$ cat src/rtl/proc_context_ctrl.sv
// Kernel/user register-bank context sequencer.
// Handles dispatch, syscall, I/O interrupt and time-slice preemption.
module proc_context_ctrl #(
    parameter int unsigned DATA_WIDTH    = 32,
    parameter int unsigned QW            = 16,
    parameter int unsigned OS_VECTOR     = 0,
    parameter int unsigned VEC_STRIDE    = 4,
    parameter int unsigned CAUSE_TIMER   = 1,
    parameter int unsigned CAUSE_SYSCALL = 2,
    parameter int unsigned CAUSE_IO_BASE = 8
) (
    input  logic                  clk,
    input  logic                  rst_n,
    input  logic                  exec_proc_i,
    input  logic [DATA_WIDTH-1:0] target_pc_i,
    input  logic [QW-1:0]         quantum_i,
    input  logic [DATA_WIDTH-1:0] cur_pc_i,
    input  logic                  syscall_i,
    input  logic                  io_req_i,
    input  logic [3:0]            io_code_i,
    output logic                  io_ack_o,
    output logic                  rd_shft_enabler_o,
    output logic                  wrt_shft_enabler_o,
    output logic                  save_proc_pc_o,
    output logic [DATA_WIDTH-1:0] proc_pc_o,
    output logic                  pc_load_o,
    output logic [DATA_WIDTH-1:0] pc_target_o,
    output logic                  stall_o,
    output logic                  user_mode_o
);

    localparam int unsigned CW = 8;

    typedef enum logic [2:0] {
        S_KERNEL,
        S_DISPATCH,
        S_USER,
        S_SAVE,
        S_VECTOR
    } state_e;

    state_e                state_q, state_d;
    logic [DATA_WIDTH-1:0] resume_pc_q, resume_pc_d;
    logic [DATA_WIDTH-1:0] proc_pc_q, proc_pc_d;
    logic [QW-1:0]         cnt_q, cnt_d;
    logic                  qnz_q, qnz_d;
    logic [CW-1:0]         cause_q, cause_d;
    logic                  io_q, io_d;
    logic                  en_q, en_d;

    logic                  in_user;
    logic                  ev_sys;
    logic                  ev_io;
    logic                  ev_tmr;
    logic                  ev_any;
    logic [DATA_WIDTH-1:0] vec_pc;

    // Event decode in USER: syscall beats io beats timer.
    always_comb begin
        in_user = (state_q == S_USER);
        ev_sys  = in_user && syscall_i;
        ev_io   = in_user && !syscall_i && io_req_i;
        ev_tmr  = in_user && !syscall_i && !io_req_i
                  && qnz_q && (cnt_q == '0);
        ev_any  = ev_sys || ev_io || ev_tmr;
        vec_pc  = DATA_WIDTH'(OS_VECTOR)
                  + DATA_WIDTH'(cause_q) * DATA_WIDTH'(VEC_STRIDE);
    end

    // State register.
    always_ff @(posedge clk or negedge rst_n) begin
        if (!rst_n) begin
            state_q <= S_KERNEL;
        end else begin
            state_q <= state_d;
        end
    end

    // Next-state logic.
    always_comb begin
        state_d = state_q;
        unique case (state_q)
            S_KERNEL:   if (exec_proc_i) state_d = S_DISPATCH;
            S_DISPATCH: state_d = S_USER;
            S_USER:     if (ev_any) state_d = S_SAVE;
            S_SAVE:     state_d = S_VECTOR;
            S_VECTOR:   state_d = S_KERNEL;
            default:    state_d = S_KERNEL;
        endcase
    end

    // Per-state output strobes.
    always_comb begin
        stall_o        = 1'b0;
        pc_load_o      = 1'b0;
        pc_target_o    = '0;
        save_proc_pc_o = 1'b0;
        io_ack_o       = 1'b0;
        unique case (state_q)
            S_DISPATCH: begin
                stall_o     = 1'b1;
                pc_load_o   = 1'b1;
                pc_target_o = resume_pc_q;
            end
            S_USER: begin
                stall_o = ev_io || ev_tmr;
            end
            S_SAVE: begin
                stall_o        = 1'b1;
                save_proc_pc_o = 1'b1;
                io_ack_o       = io_q;
            end
            S_VECTOR: begin
                stall_o     = 1'b1;
                pc_load_o   = 1'b1;
                pc_target_o = vec_pc;
            end
            default: begin
                stall_o = 1'b0;
            end
        endcase
    end

    // Context datapath next values.
    always_comb begin
        resume_pc_d = resume_pc_q;
        cnt_d       = cnt_q;
        qnz_d       = qnz_q;
        proc_pc_d   = proc_pc_q;
        cause_d     = cause_q;
        io_d        = io_q;
        if (state_q == S_KERNEL && exec_proc_i) begin
            resume_pc_d = target_pc_i;
            cnt_d       = quantum_i;
            qnz_d       = (quantum_i != '0);
        end
        if (in_user && !ev_any && cnt_q != '0) begin
            cnt_d = cnt_q - QW'(1);
        end
        if (ev_any) begin
            io_d = ev_io;
            if (ev_sys) begin
                proc_pc_d = cur_pc_i + DATA_WIDTH'(1);
                cause_d   = CW'(CAUSE_SYSCALL);
            end else if (ev_io) begin
                proc_pc_d = cur_pc_i;
                cause_d   = CW'(CAUSE_IO_BASE) + CW'(io_code_i);
            end else begin
                proc_pc_d = cur_pc_i;
                cause_d   = CW'(CAUSE_TIMER);
            end
        end
        en_d = (state_d == S_DISPATCH) || (state_d == S_USER);
    end

    // Context registers and registered bank select.
    always_ff @(posedge clk or negedge rst_n) begin
        if (!rst_n) begin
            resume_pc_q <= '0;
            cnt_q       <= '0;
            qnz_q       <= 1'b0;
            proc_pc_q   <= '0;
            cause_q     <= '0;
            io_q        <= 1'b0;
            en_q        <= 1'b0;
        end else begin
            resume_pc_q <= resume_pc_d;
            cnt_q       <= cnt_d;
            qnz_q       <= qnz_d;
            proc_pc_q   <= proc_pc_d;
            cause_q     <= cause_d;
            io_q        <= io_d;
            en_q        <= en_d;
        end
    end

    assign rd_shft_enabler_o  = en_q;
    assign wrt_shft_enabler_o = en_q;
    assign proc_pc_o          = proc_pc_q;
    assign user_mode_o        = in_user;

endmodule

$ cat config.mk
export PLATFORM = ihp-sg13g2
export DESIGN_NAME = proc_context_ctrl
export DESIGN_NICKNAME = d
export VERILOG_FILES = /design/src/rtl/proc_context_ctrl.sv
export SDC_FILE = /design/constraint.sdc
export NUM_CORES = 1
export LEC_CHECK = 0
export CORE_AREA = 17 17 167 170
export DETAILED_ROUTE_END_ITERATION = 8
export DIE_AREA = 0 0 184 187
export DONT_BUFFER_PORTS = 1
export PLACE_DENSITY = 0.65
export SYNTH_ARGS = -nofsm -noshare
export SYNTH_HDL_FRONTEND = slang
export SYNTH_SLANG_ARGS = --single-unit
$ cat constraint.sdc
create_clock -name clk -period 1.6 [get_ports clk]
set_clock_uncertainty 0.2 [all_clocks]
set_input_delay 0.32 -clock clk [delete_from_list [all_inputs] [get_ports clk]]
set_output_delay 0.32 -clock clk [all_outputs]
set_load 0.005 [all_outputs]
==> metrics, run 1 <==
status finished, violations left; failing checks max-fanout violations, negative setup slack; CTS tree done; FP Rows 39; # setup viols final 1; Worst EP arrival 1110 ps; # IOs 160; VDD IR max 7082 uV; vias in the first global route 4081; fraction of layout cells with a size suffix above 1 11.74%; fmax 611.9 MHz; Pre-Repair DR Iteration Count 4; Pwr per Cell Area 870.2 nW/um^2; Root Buffer buf_8; flop2flop setup slack 0 ps; Final ANT Viol Nets 0; initial antenna violation count 0; most common cell after layout, fill and taps aside dfrbpq_1; max-fanout violation count 3; Pins Over Slew Limit 0; Max-slew headroom 89.60%; Remaining Overflow, GRT 0; Fillers 1146; GRT Overall Usage 7.883%; Static Leak 769.5 nW; mean area per synthesized cell 18.60 um^2; post-synthesis net count 562; GPL Wtd Cong 0.5459; Starting Density 39.97%; sequential fraction of the synthesis area 50.68%; fin util 51.83%; worst-margin pin slew 260.7 ps; dpl hpwl 14520 um; Synth Register Bits 91; Unique masters post-synth 29; Cell Area, Placed 8994 um^2; DR iter-0 viols 328; hold crit path type in2reg; die extent in y 187 um; Post-Syn Instances 473; antenna diode instance count 0; commonest non-fill, non-tap cells in the layout dfrbpq_1, dlygate4sd3_1, mux2_1; Post-Syn Area 8796 um^2; max_cap viols 0; worst setup margin -34.13 ps; reg2reg path depth 8; die width 184 um; Sink Count 91; nets 691; Reg clk slew, reported paths 30 ps; critical path launch point cnt_q[11]; fin area 11410 um^2; Placed Cells 497; Area growth, synth to finish 29.66%; routed wl Metal4 285 um; CP endpoint stall_o; RSZ-0062 raised after global routing yes; Clk Latency, worst-skew pair 300 ps; critical path data required time 1080 ps; routed length per placed instance 33.70 um; pin count of the biggest net entering global routing 92; maximum clock path buffer count 2; CP startpoint kind register; Finished Layout Cells 605; top routing layer used Metal5; CP Capture Type output pin; Final Cycle Share 102.1%; crit path max fanout 4; global-route wire length before repair 30250 um; min Tclk post-route 1634 ps; H-tree levels 4; full die area 34410 um^2; final WL 20390 um; I/O Buffers 0; core area 22010 um^2; CTS buffer count 17; crit path kind reg2out; Worst R2R End proc_pc_o[5]; via/cell ratio 6.641; # DRC 0; yosys warns 1; n_taps 0; vias post-DR 4018; Main synth FF type dfrbpq_1; Metal2 wire length 11030 um; Reg2Reg Launch Point cnt_q[1]; Final Hold Fails 0; routed wl Metal3 9045 um
registers in the layout (all words and copies together), names as in the netlist:
register           count
cnt_q                 16
qnz_q                  1
rd_shft_enabler_o      1
io_q                   1
proc_pc_o             32
resume_pc_q           32
cause_q                5
state_q                3
where the power goes:
part / total (W) / internal [W] / switching, W
logic: 0.00257 / 0.00149 / 0.00107
clock network: 0.00221 / 0.00151 / 0.000704
registers: 0.00515 / 0.00463 / 0.000518
total: 0.00993 / 0.00763 / 0.00230
per-layer routing:
layer | track usage [%] | up-vias
Metal1 | - | 2009
Metal2 | 19.92 | 1922
Metal3 | 12.49 | 81
Metal4 | 0 | 6
Metal5 | 0 | -
cell type report:
cell class                 count  area [um^2]  share of cell area, %
timing repair buffer         142         2079                  18.23
clock inverter                 5        27.22                 0.2386
sequential                    91         4471                  39.20
clock buffer                  17        749.3                  6.570
multi-input combinational    332         3974                  34.84
inverter                      18        105.2                 0.9227
through the flow:
| step | worst slack [ps] | hold WS, ps | total power [W] | TNS [ps] |
|---|---|---|---|---|
| detailed placement | -61.61 | 95.10 | 0.007265 | -140.5 |
| finish | -34.13 | 19.21 | 0.009925 | -34.13 |
| global route | -132.7 | 0.4486 | 0.01039 | -2444 |
| CTS | -47.68 | -58.36 | 0.009723 | -135.1 |
| floorplan | 36.80 | 70.50 | 0.006595 | 0 |
| global placement | -18.33 | 91.68 | 0.007210 | -45.71 |
kinds of logic after synthesis:
kind of cell,after synthesis,synth area share [%]
compound gates,45,5.256
xor+xnor,32,5.281
buf+inv,50,4.683
flops,91,50.68
mux,64,13.20
simple gates,191,20.90
synth_stat cells, drive strengths merged (18+ instances only):
cell    number  area, um^2
dfrbpq      91        4458
mux2        64        1161
nor4        24       304.8
o21ai       19       172.4
nand2       26       188.7
inv         18       97.98
xnor2       18       261.3
buf         32       313.9
nor2        20       145.2
nand3       24       217.7
nand4       24       261.3
and2        40       362.9
what timing repair did:
| item | 4_1_cts | 5_1_grt |
|---|---|---|
| setup endpoints to repair | 35 | 72 |
| hold endpoints to repair | 122 | 50 |
| setup buffers | 6 | 9 |
| pin swaps | 8 | 10 |
| gates resized for setup | 22 | 25 |
| hold buffers | 64 | 7 |
worst max-delay path, cell delays in order, from the launching register on:
cell and delay (ps):
dfrbpq_2 190, nor4_2 190, and3_1 180, a21oi_2 70, nor3_2 70, or3_1 110
worst min path at each step:
| stage | startpoint | endpoint | slack, ps | cells after the start |
|---|---|---|---|---|
| after global routing | cur_pc_i[17] | proc_pc_o[17] | 0.4 | 2 |
| final | cur_pc_i[4] | proc_pc_o[4] | 20 | 2 |
| after detailed placement | cause_q[1] | cause_q[1] | 100 | 2 |
| after floorplan | cause_q[1] | cause_q[1] | 70 | 2 |
| after global placement | cause_q[1] | cause_q[1] | 90 | 2 |
| after CTS | rst_n | resume_pc_q[25] | -60 | 0 |
(Power assumes the default switching activity.)
==> run 2: changes to the inputs <==
--- a/config.mk
+++ b/config.mk
@@ -5,9 +5,9 @@
 export SDC_FILE = /design/constraint.sdc
 export NUM_CORES = 1
 export LEC_CHECK = 0
-export CORE_AREA = 17 17 167 170
+export CORE_AREA = 17 17 196 146
 export DETAILED_ROUTE_END_ITERATION = 8
-export DIE_AREA = 0 0 184 187
+export DIE_AREA = 0 0 213 163
 export DONT_BUFFER_PORTS = 1
 export PLACE_DENSITY = 0.65
 export SYNTH_ARGS = -nofsm -noshare
==> run 2 against run 1 <==
Compared with the run above:
- non-clock buffer count is 4 higher
- worst setup slack worse by 30 ps
- the run ends with negative hold slack, max-fanout violations, negative setup slack unresolved
- sequential share of layout area is 0.25 points higher
- largest cell class unchanged
- fmax is 1.8% lower
- clock power hardly changed
- die area is 0.90% higher
- core utilization is 0.95 points lower
==> metrics, run 2 (same netlist as run 1, synthesis figures left out) <==
hold_ws -51.93 ps (-71.14 ps); via/cell ratio 6.627 (-0.21%); fmax 600.8 MHz (-1.8%); dpl hpwl 14730 um (+1.5%); Pre-Repair DR Iteration Count 4 (unchanged); max_cap viols 0 (unchanged); fin util 50.88% (-0.95 points); vias post-DR 4036 (+0.45%); crit path kind reg2out; most common cell after layout, fill and taps aside dfrbpq_1; CP max stage cell dfrbpq_2; worst setup margin -64.34 ps (-30.21 ps); global-route wire length before repair 29070 um (-3.9%); fraction of layout cells with a size suffix above 1 12.32% (+0.58 points); GRT Overall Usage 7.474% (-0.41 points); Pwr per Cell Area 871.9 nW/um^2 (+0.19%); Static Leak 780.0 nW (+1.4%); antenna diode instance count 0 (unchanged); vias in the first global route 4041 (-0.98%); cell family with most CP delay simple AND/OR/NAND/NOR gates; final WL 20280 um (-0.54%); pin count of the biggest net entering global routing 90 (-2.2%); full die area 34720 um^2 (+0.90%); I/O Buffers 0 (unchanged); CP Cell Sequence nor4_2 -> and3_1 -> a21oi_2 -> nor3_2 -> or3_1; Final Hold Fails 88 (+88); routed length per placed instance 33.30 um (-1.2%); Worst EP arrival 1140 ps (+30 ps); worst-margin pin slew 361.4 ps (+100.7 ps); Buffers & Inverters on Critical Path 0 (unchanged); CP startpoint kind register; GPL Wtd Cong 0.5291 (-3.1%); Final TNS setup -76.61 ps (-42.48 ps); hold crit path type in2async; maximum clock path buffer count 2 (unchanged); CTS buffer count 17 (unchanged); Finished Layout Cells 609 (+0.66%); commonest non-fill, non-tap cells in the layout dfrbpq_1, dlygate4sd3_1, mux2_1; nets 695 (+0.58%); Starting Density 39.49% (-0.48 points); max-fanout violation count 1 (-2); CTS tree done; pre-CTS setup slack -41.09 ps (+20.53 ps); crit path max fanout 2 (-2); Clk Latency, worst-skew pair 300 ps (about the same); core area 22270 um^2 (+1.2%); Final ANT Viol Nets 0 (unchanged); Pins Over Slew Limit 0 (unchanged); Remaining Overflow, GRT 0 (unchanged); Placed Cells 494 (-0.60%); die extent in y 163 um (-13%); min Tclk post-route 1664 ps (+30.21 ps); Final Cycle Share 104.0% (+1.9 points); die width 213 um (+16%); VDD IR max 7156 uV (+1.1%); slowest stage delay, CP 190 ps (about the same); n_taps 0 (unchanged); DR iter-0 viols 137 (-58%); failing checks negative hold slack, max-fanout violations, negative setup slack; RSZ-0062 raised after global routing yes; Max-slew headroom 85.59% (-4.0 points); # IOs 160 (unchanged); Sink Count 91 (unchanged); Area growth, synth to finish 28.84%; Reg clk slew, reported paths 30 ps (about the same); CP Capture Type output pin; status finished, violations left; FP Rows 33 (-15%); Root Buffer buf_8; # DRC 0 (unchanged); # setup viols final 2 (+1); H-tree levels 4 (unchanged); initial antenna violation count 0 (unchanged); critical path data required time 1080 ps (about the same)
## run 2: cell types whose count changed in the layout (fill, tap and decap cells not counted), sizes merged
| cell | previous run | this run |
|---|---|---|
| dlygate4sd3 | 69 | 72 |
| buf | 90 | 91 |
## run 2: layer usage
metal | track usage (%) | vias up | routed length, um
Metal4 | 0 | 2 | 406
Metal3 | 12.48 | 89 | 9163
Metal5 | 0 | - | 7
Metal2 | 18.01 | 1939 | 10700
Metal1 | - | 2006 | -
## run 2: power breakdown
group | switching [W] | internal [W]
combinational | 0.00106 | 0.00147
sequential | 0.000507 | 0.00463
clock | 0.000713 | 0.00150
total | 0.00227 | 0.00761
## run 2: final cells by class
class | count | area (um^2)
fill | 1210 | 10940
sequential | 91 | 4471
multi-input combinational | 332 | 4013
timing repair buffer | 146 | 1967
clock buffer | 17 | 749.3
inverter | 18 | 105.2
clock inverter | 5 | 27.22
## run 2: path summary, 6_finish.rpt
| path | cells after the start | from | slack, ps | to |
|---|---|---|---|---|
| worst max-delay path | 5 | cnt_q[13] | -60 | stall_o |
| min in group clk | 3 | quantum_i[0] | 20 | cnt_q[0] |
| max in group asynchronous | 1 | rst_n | 810 | proc_pc_o[9] |
| worst min-delay path | 0 | rst_n | -50 | cnt_q[3] |
| worst max register to register | 10 | cnt_q[13] | -10 | cnt_q[13] |
| worst min register to register | 1 | io_q | 110 | io_q |
## run 2: stage by stage
stage               instance area [um^2]  hold slack [ps]  total power [W]
floorplan                           8796            70.50         0.006595
CTS                                10730            2.572         0.009694
detailed placement                  9019            101.0         0.007309
global route                       11330            15.11          0.01036
global placement                    9019            93.83         0.007237
finish                             11330           -51.93         0.009881
## run 2: timing repair
item,4_1_cts,5_1_grt
pin swaps,7,8
endpoints found under the setup margin,36,79
hold buffers,52,20
endpoints found under the hold margin,54,19
gates resized for setup,16,22
setup buffers,5,17
==> run 3: changes to the inputs <==
--- a/config.mk
+++ b/config.mk
@@ -9,7 +9,7 @@
 export DETAILED_ROUTE_END_ITERATION = 8
 export DIE_AREA = 0 0 213 163
 export DONT_BUFFER_PORTS = 1
-export PLACE_DENSITY = 0.65
+export PLACE_DENSITY = 0.59
 export SYNTH_ARGS = -nofsm -noshare
 export SYNTH_HDL_FRONTEND = slang
 export SYNTH_SLANG_ARGS = --single-unit
==> constraint.sdc (replaced) <==
create_clock -name clk -period 1.7 [get_ports clk]
set_clock_uncertainty 0.2 [all_clocks]
set_input_delay 0.34 -clock clk [delete_from_list [all_inputs] [get_ports clk]]
set_output_delay 0.34 -clock clk [all_outputs]
set_load 0.005 [all_outputs]
==> run 3 against run 2 <==
Compared with the run above:
- the flow finishes with violations (negative hold slack, max-fanout violations)
- register-to-register slack improved by 100 ps
- cell count fell by 4.9%
- final area fell by 5.0%
- first-iteration DRC count rose by 23%
- critical path depth did not move
- sequential cell count did not move
- core utilization fell by 2.5 points
==> metrics, run 3 (same netlist as run 1, synthesis figures left out) <==
most common cell after layout, fill and taps aside dfrbpq_1; Final Hold Fails 23 (-74%); fmax 598.3 MHz; crit path max fanout 5 (+3); pre-CTS setup slack 14.25 ps (+55.34 ps); routed wl Metal4 190 um (-53%); H-tree levels 4 (unchanged); Fillers 1228 (+1.5%); global-route wire length before repair 28850 um (-0.74%); combinational share of power 23.8% (-1.8 points); core area 22270 um^2 (unchanged); status finished, violations left; pin count of the biggest net entering global routing 76 (-16%); CP startpoint kind register; worst setup margin 28.72 ps (+93.06 ps); CP Capture Type output pin; commonest non-fill, non-tap cells in the layout dfrbpq_1, mux2_1, dlygate4sd3_1; Finished Layout Cells 579 (-4.9%); crit path kind reg2out; RSZ-0062 raised after global routing yes; # setup viols final 0 (-2); die width 213 um (unchanged); Root Buffer buf_8; Sink Count 91 (unchanged); fin util 48.34% (-2.5 points); # DRC 0 (unchanged); Net Sw Frac 22.91% (-0.11 points); internal power contribution 0.007013 W (-7.8%); via/cell ratio 6.675 (+0.72%); Area growth, synth to finish 22.40%; max_cap viols 0 (unchanged); Final ANT Viol Nets 0 (unchanged); hold_ws -33.04 ps (+18.89 ps); Max-slew headroom 87.39% (+1.8 points); Pwr per Cell Area 845.0 nW/um^2 (-3.1%); FP Rows 33 (unchanged); Starting Density 39.49% (unchanged); GPL Wtd Cong 0.4985 (-5.8%); Pre-Repair DR Iteration Count 4 (unchanged); Metal2 wire length 10890 um (+1.7%); Worst EP arrival 1130 ps (about the same); routed length per placed instance 34.54 um (+3.7%); Pins Over Slew Limit 0 (unchanged); vias in the first global route 3963 (-1.9%); antenna diode instance count 0 (unchanged); initial antenna violation count 0 (unchanged); worst-margin pin slew 316.1 ps (-45.29 ps); Reg power frac 53.4% (+1.4 points); n_taps 0 (unchanged); Static Leak 806.4 nW (+3.4%); NetSw 0.002084 W (-8.4%); dpl hpwl 14700 um (-0.19%); # IOs 160 (unchanged); Clk Latency, worst-skew pair 290 ps (about the same); Placed Cells 483 (-2.2%); max-fanout violation count 1 (unchanged); nets 665 (-4.3%); Reg clk slew, reported paths 30 ps (about the same); die extent in y 163 um (unchanged); critical path data required time 1160 ps (+80 ps); hold crit path type in2async; power share of the clock group 22.9% (+0.5 points); full die area 34720 um^2 (unchanged); GRT Overall Usage 7.458% (-0.017 points); CTS tree done; Remaining Overflow, GRT 0 (unchanged); DR iter-0 viols 169 (+23%); CTS buffer count 17 (unchanged); min Tclk post-route 1671 ps; fraction of layout cells with a size suffix above 1 9.326% (-3.0 points); routed wl Metal3 8876 um (-3.1%); I/O Buffers 0 (unchanged); maximum clock path buffer count 2 (unchanged); failing checks negative hold slack, max-fanout violations; vias post-DR 3865 (-4.2%); final WL 20000 um (-1.4%); Final Cycle Share 98.31%; VDD IR max 11510 uV (+61%)
## run 3: cell count changes in the layout (fill, tap and decap cells not counted), moves of 3 or more
cell           previous run  this run
and2_2                    3         0
buf_8                    11         7
and2_1                   37        40
buf_2                     9         5
dlygate4sd3_1            72        52
## run 3: path summary, 6_finish.rpt
path                               from             to  slack [ps]  depth (start not counted)
min in group clk           quantum_i[0]       cnt_q[0]          30                          3
min                               rst_n      cnt_q[15]         -30                          0
max in group asynchronous         rst_n  proc_pc_o[19]         620                          2
min reg2reg                  cause_q[1]     cause_q[1]         110                          2
max reg2reg                    cnt_q[7]  proc_pc_o[22]          90                          8
max                           cnt_q[10]        stall_o          30                          5
## run 3: area by class of cell
type | instances | area [um^2] | share of cell area [%]
sequential | 91 | 4471 | 41.52
timing repair buffer | 116 | 1464 | 13.60
clock buffer | 17 | 749.3 | 6.960
clock inverter | 5 | 27.22 | 0.2528
inverter | 18 | 105.2 | 0.9774
multi-input combinational | 332 | 3950 | 36.69
## run 3: what timing repair did
| action | in CTS | in global routing |
|---|---|---|
| resized for setup | 13 | 15 |
| setup buffers | 5 | 14 |
| pin swaps | 5 | 3 |
| endpoints found under the setup margin | 34 | 64 |
| hold endpoints to repair | 55 | 0 |
| hold buffers | 53 | 0 |
## run 3: per-layer routing
layer   up-vias  GRT usage [%]  share of wire (%)
Metal2     1855          18.50                 54
Metal4        2              0               0.95
Metal1     1951              -                  -
Metal5        -              0               0.21
Metal3       57          12.04                 44
## run 3: power by group through the flow
stage | sequential, W | clock, W | combinational, W
2_1_floorplan | 0.00465 | 0 | 0.00156
3_3_place_gp | 0.00486 | 0 | 0.00186
3_5_place_dp | 0.00487 | 0 | 0.00191
4_1_cts | 0.00487 | 0.00213 | 0.00204
5_1_grt | 0.00495 | 0.00220 | 0.00237
6_report | 0.00485 | 0.00208 | 0.00216
## run 3: critical path, stage by stage, from the launching register on
cell,delay [ps]
dfrbpq_2,200
nor4_2,180
and3_1,170
a21oi_2,70
nor3_2,90
or3_1,130
## run 3: stage by stage
stage          setup TNS [ps]  power [W]  cell area (um^2)  hold WS, ps
6_report                    0   0.009097             10770       -33.04
4_1_cts                -20.88   0.009028             10570        9.395
3_5_place_dp                0   0.006779              8863        98.57
5_1_grt                -120.8   0.009522             10770        2.256
2_1_floorplan               0   0.006207              8796        70.50
3_3_place_gp                0   0.006724              8863        93.87
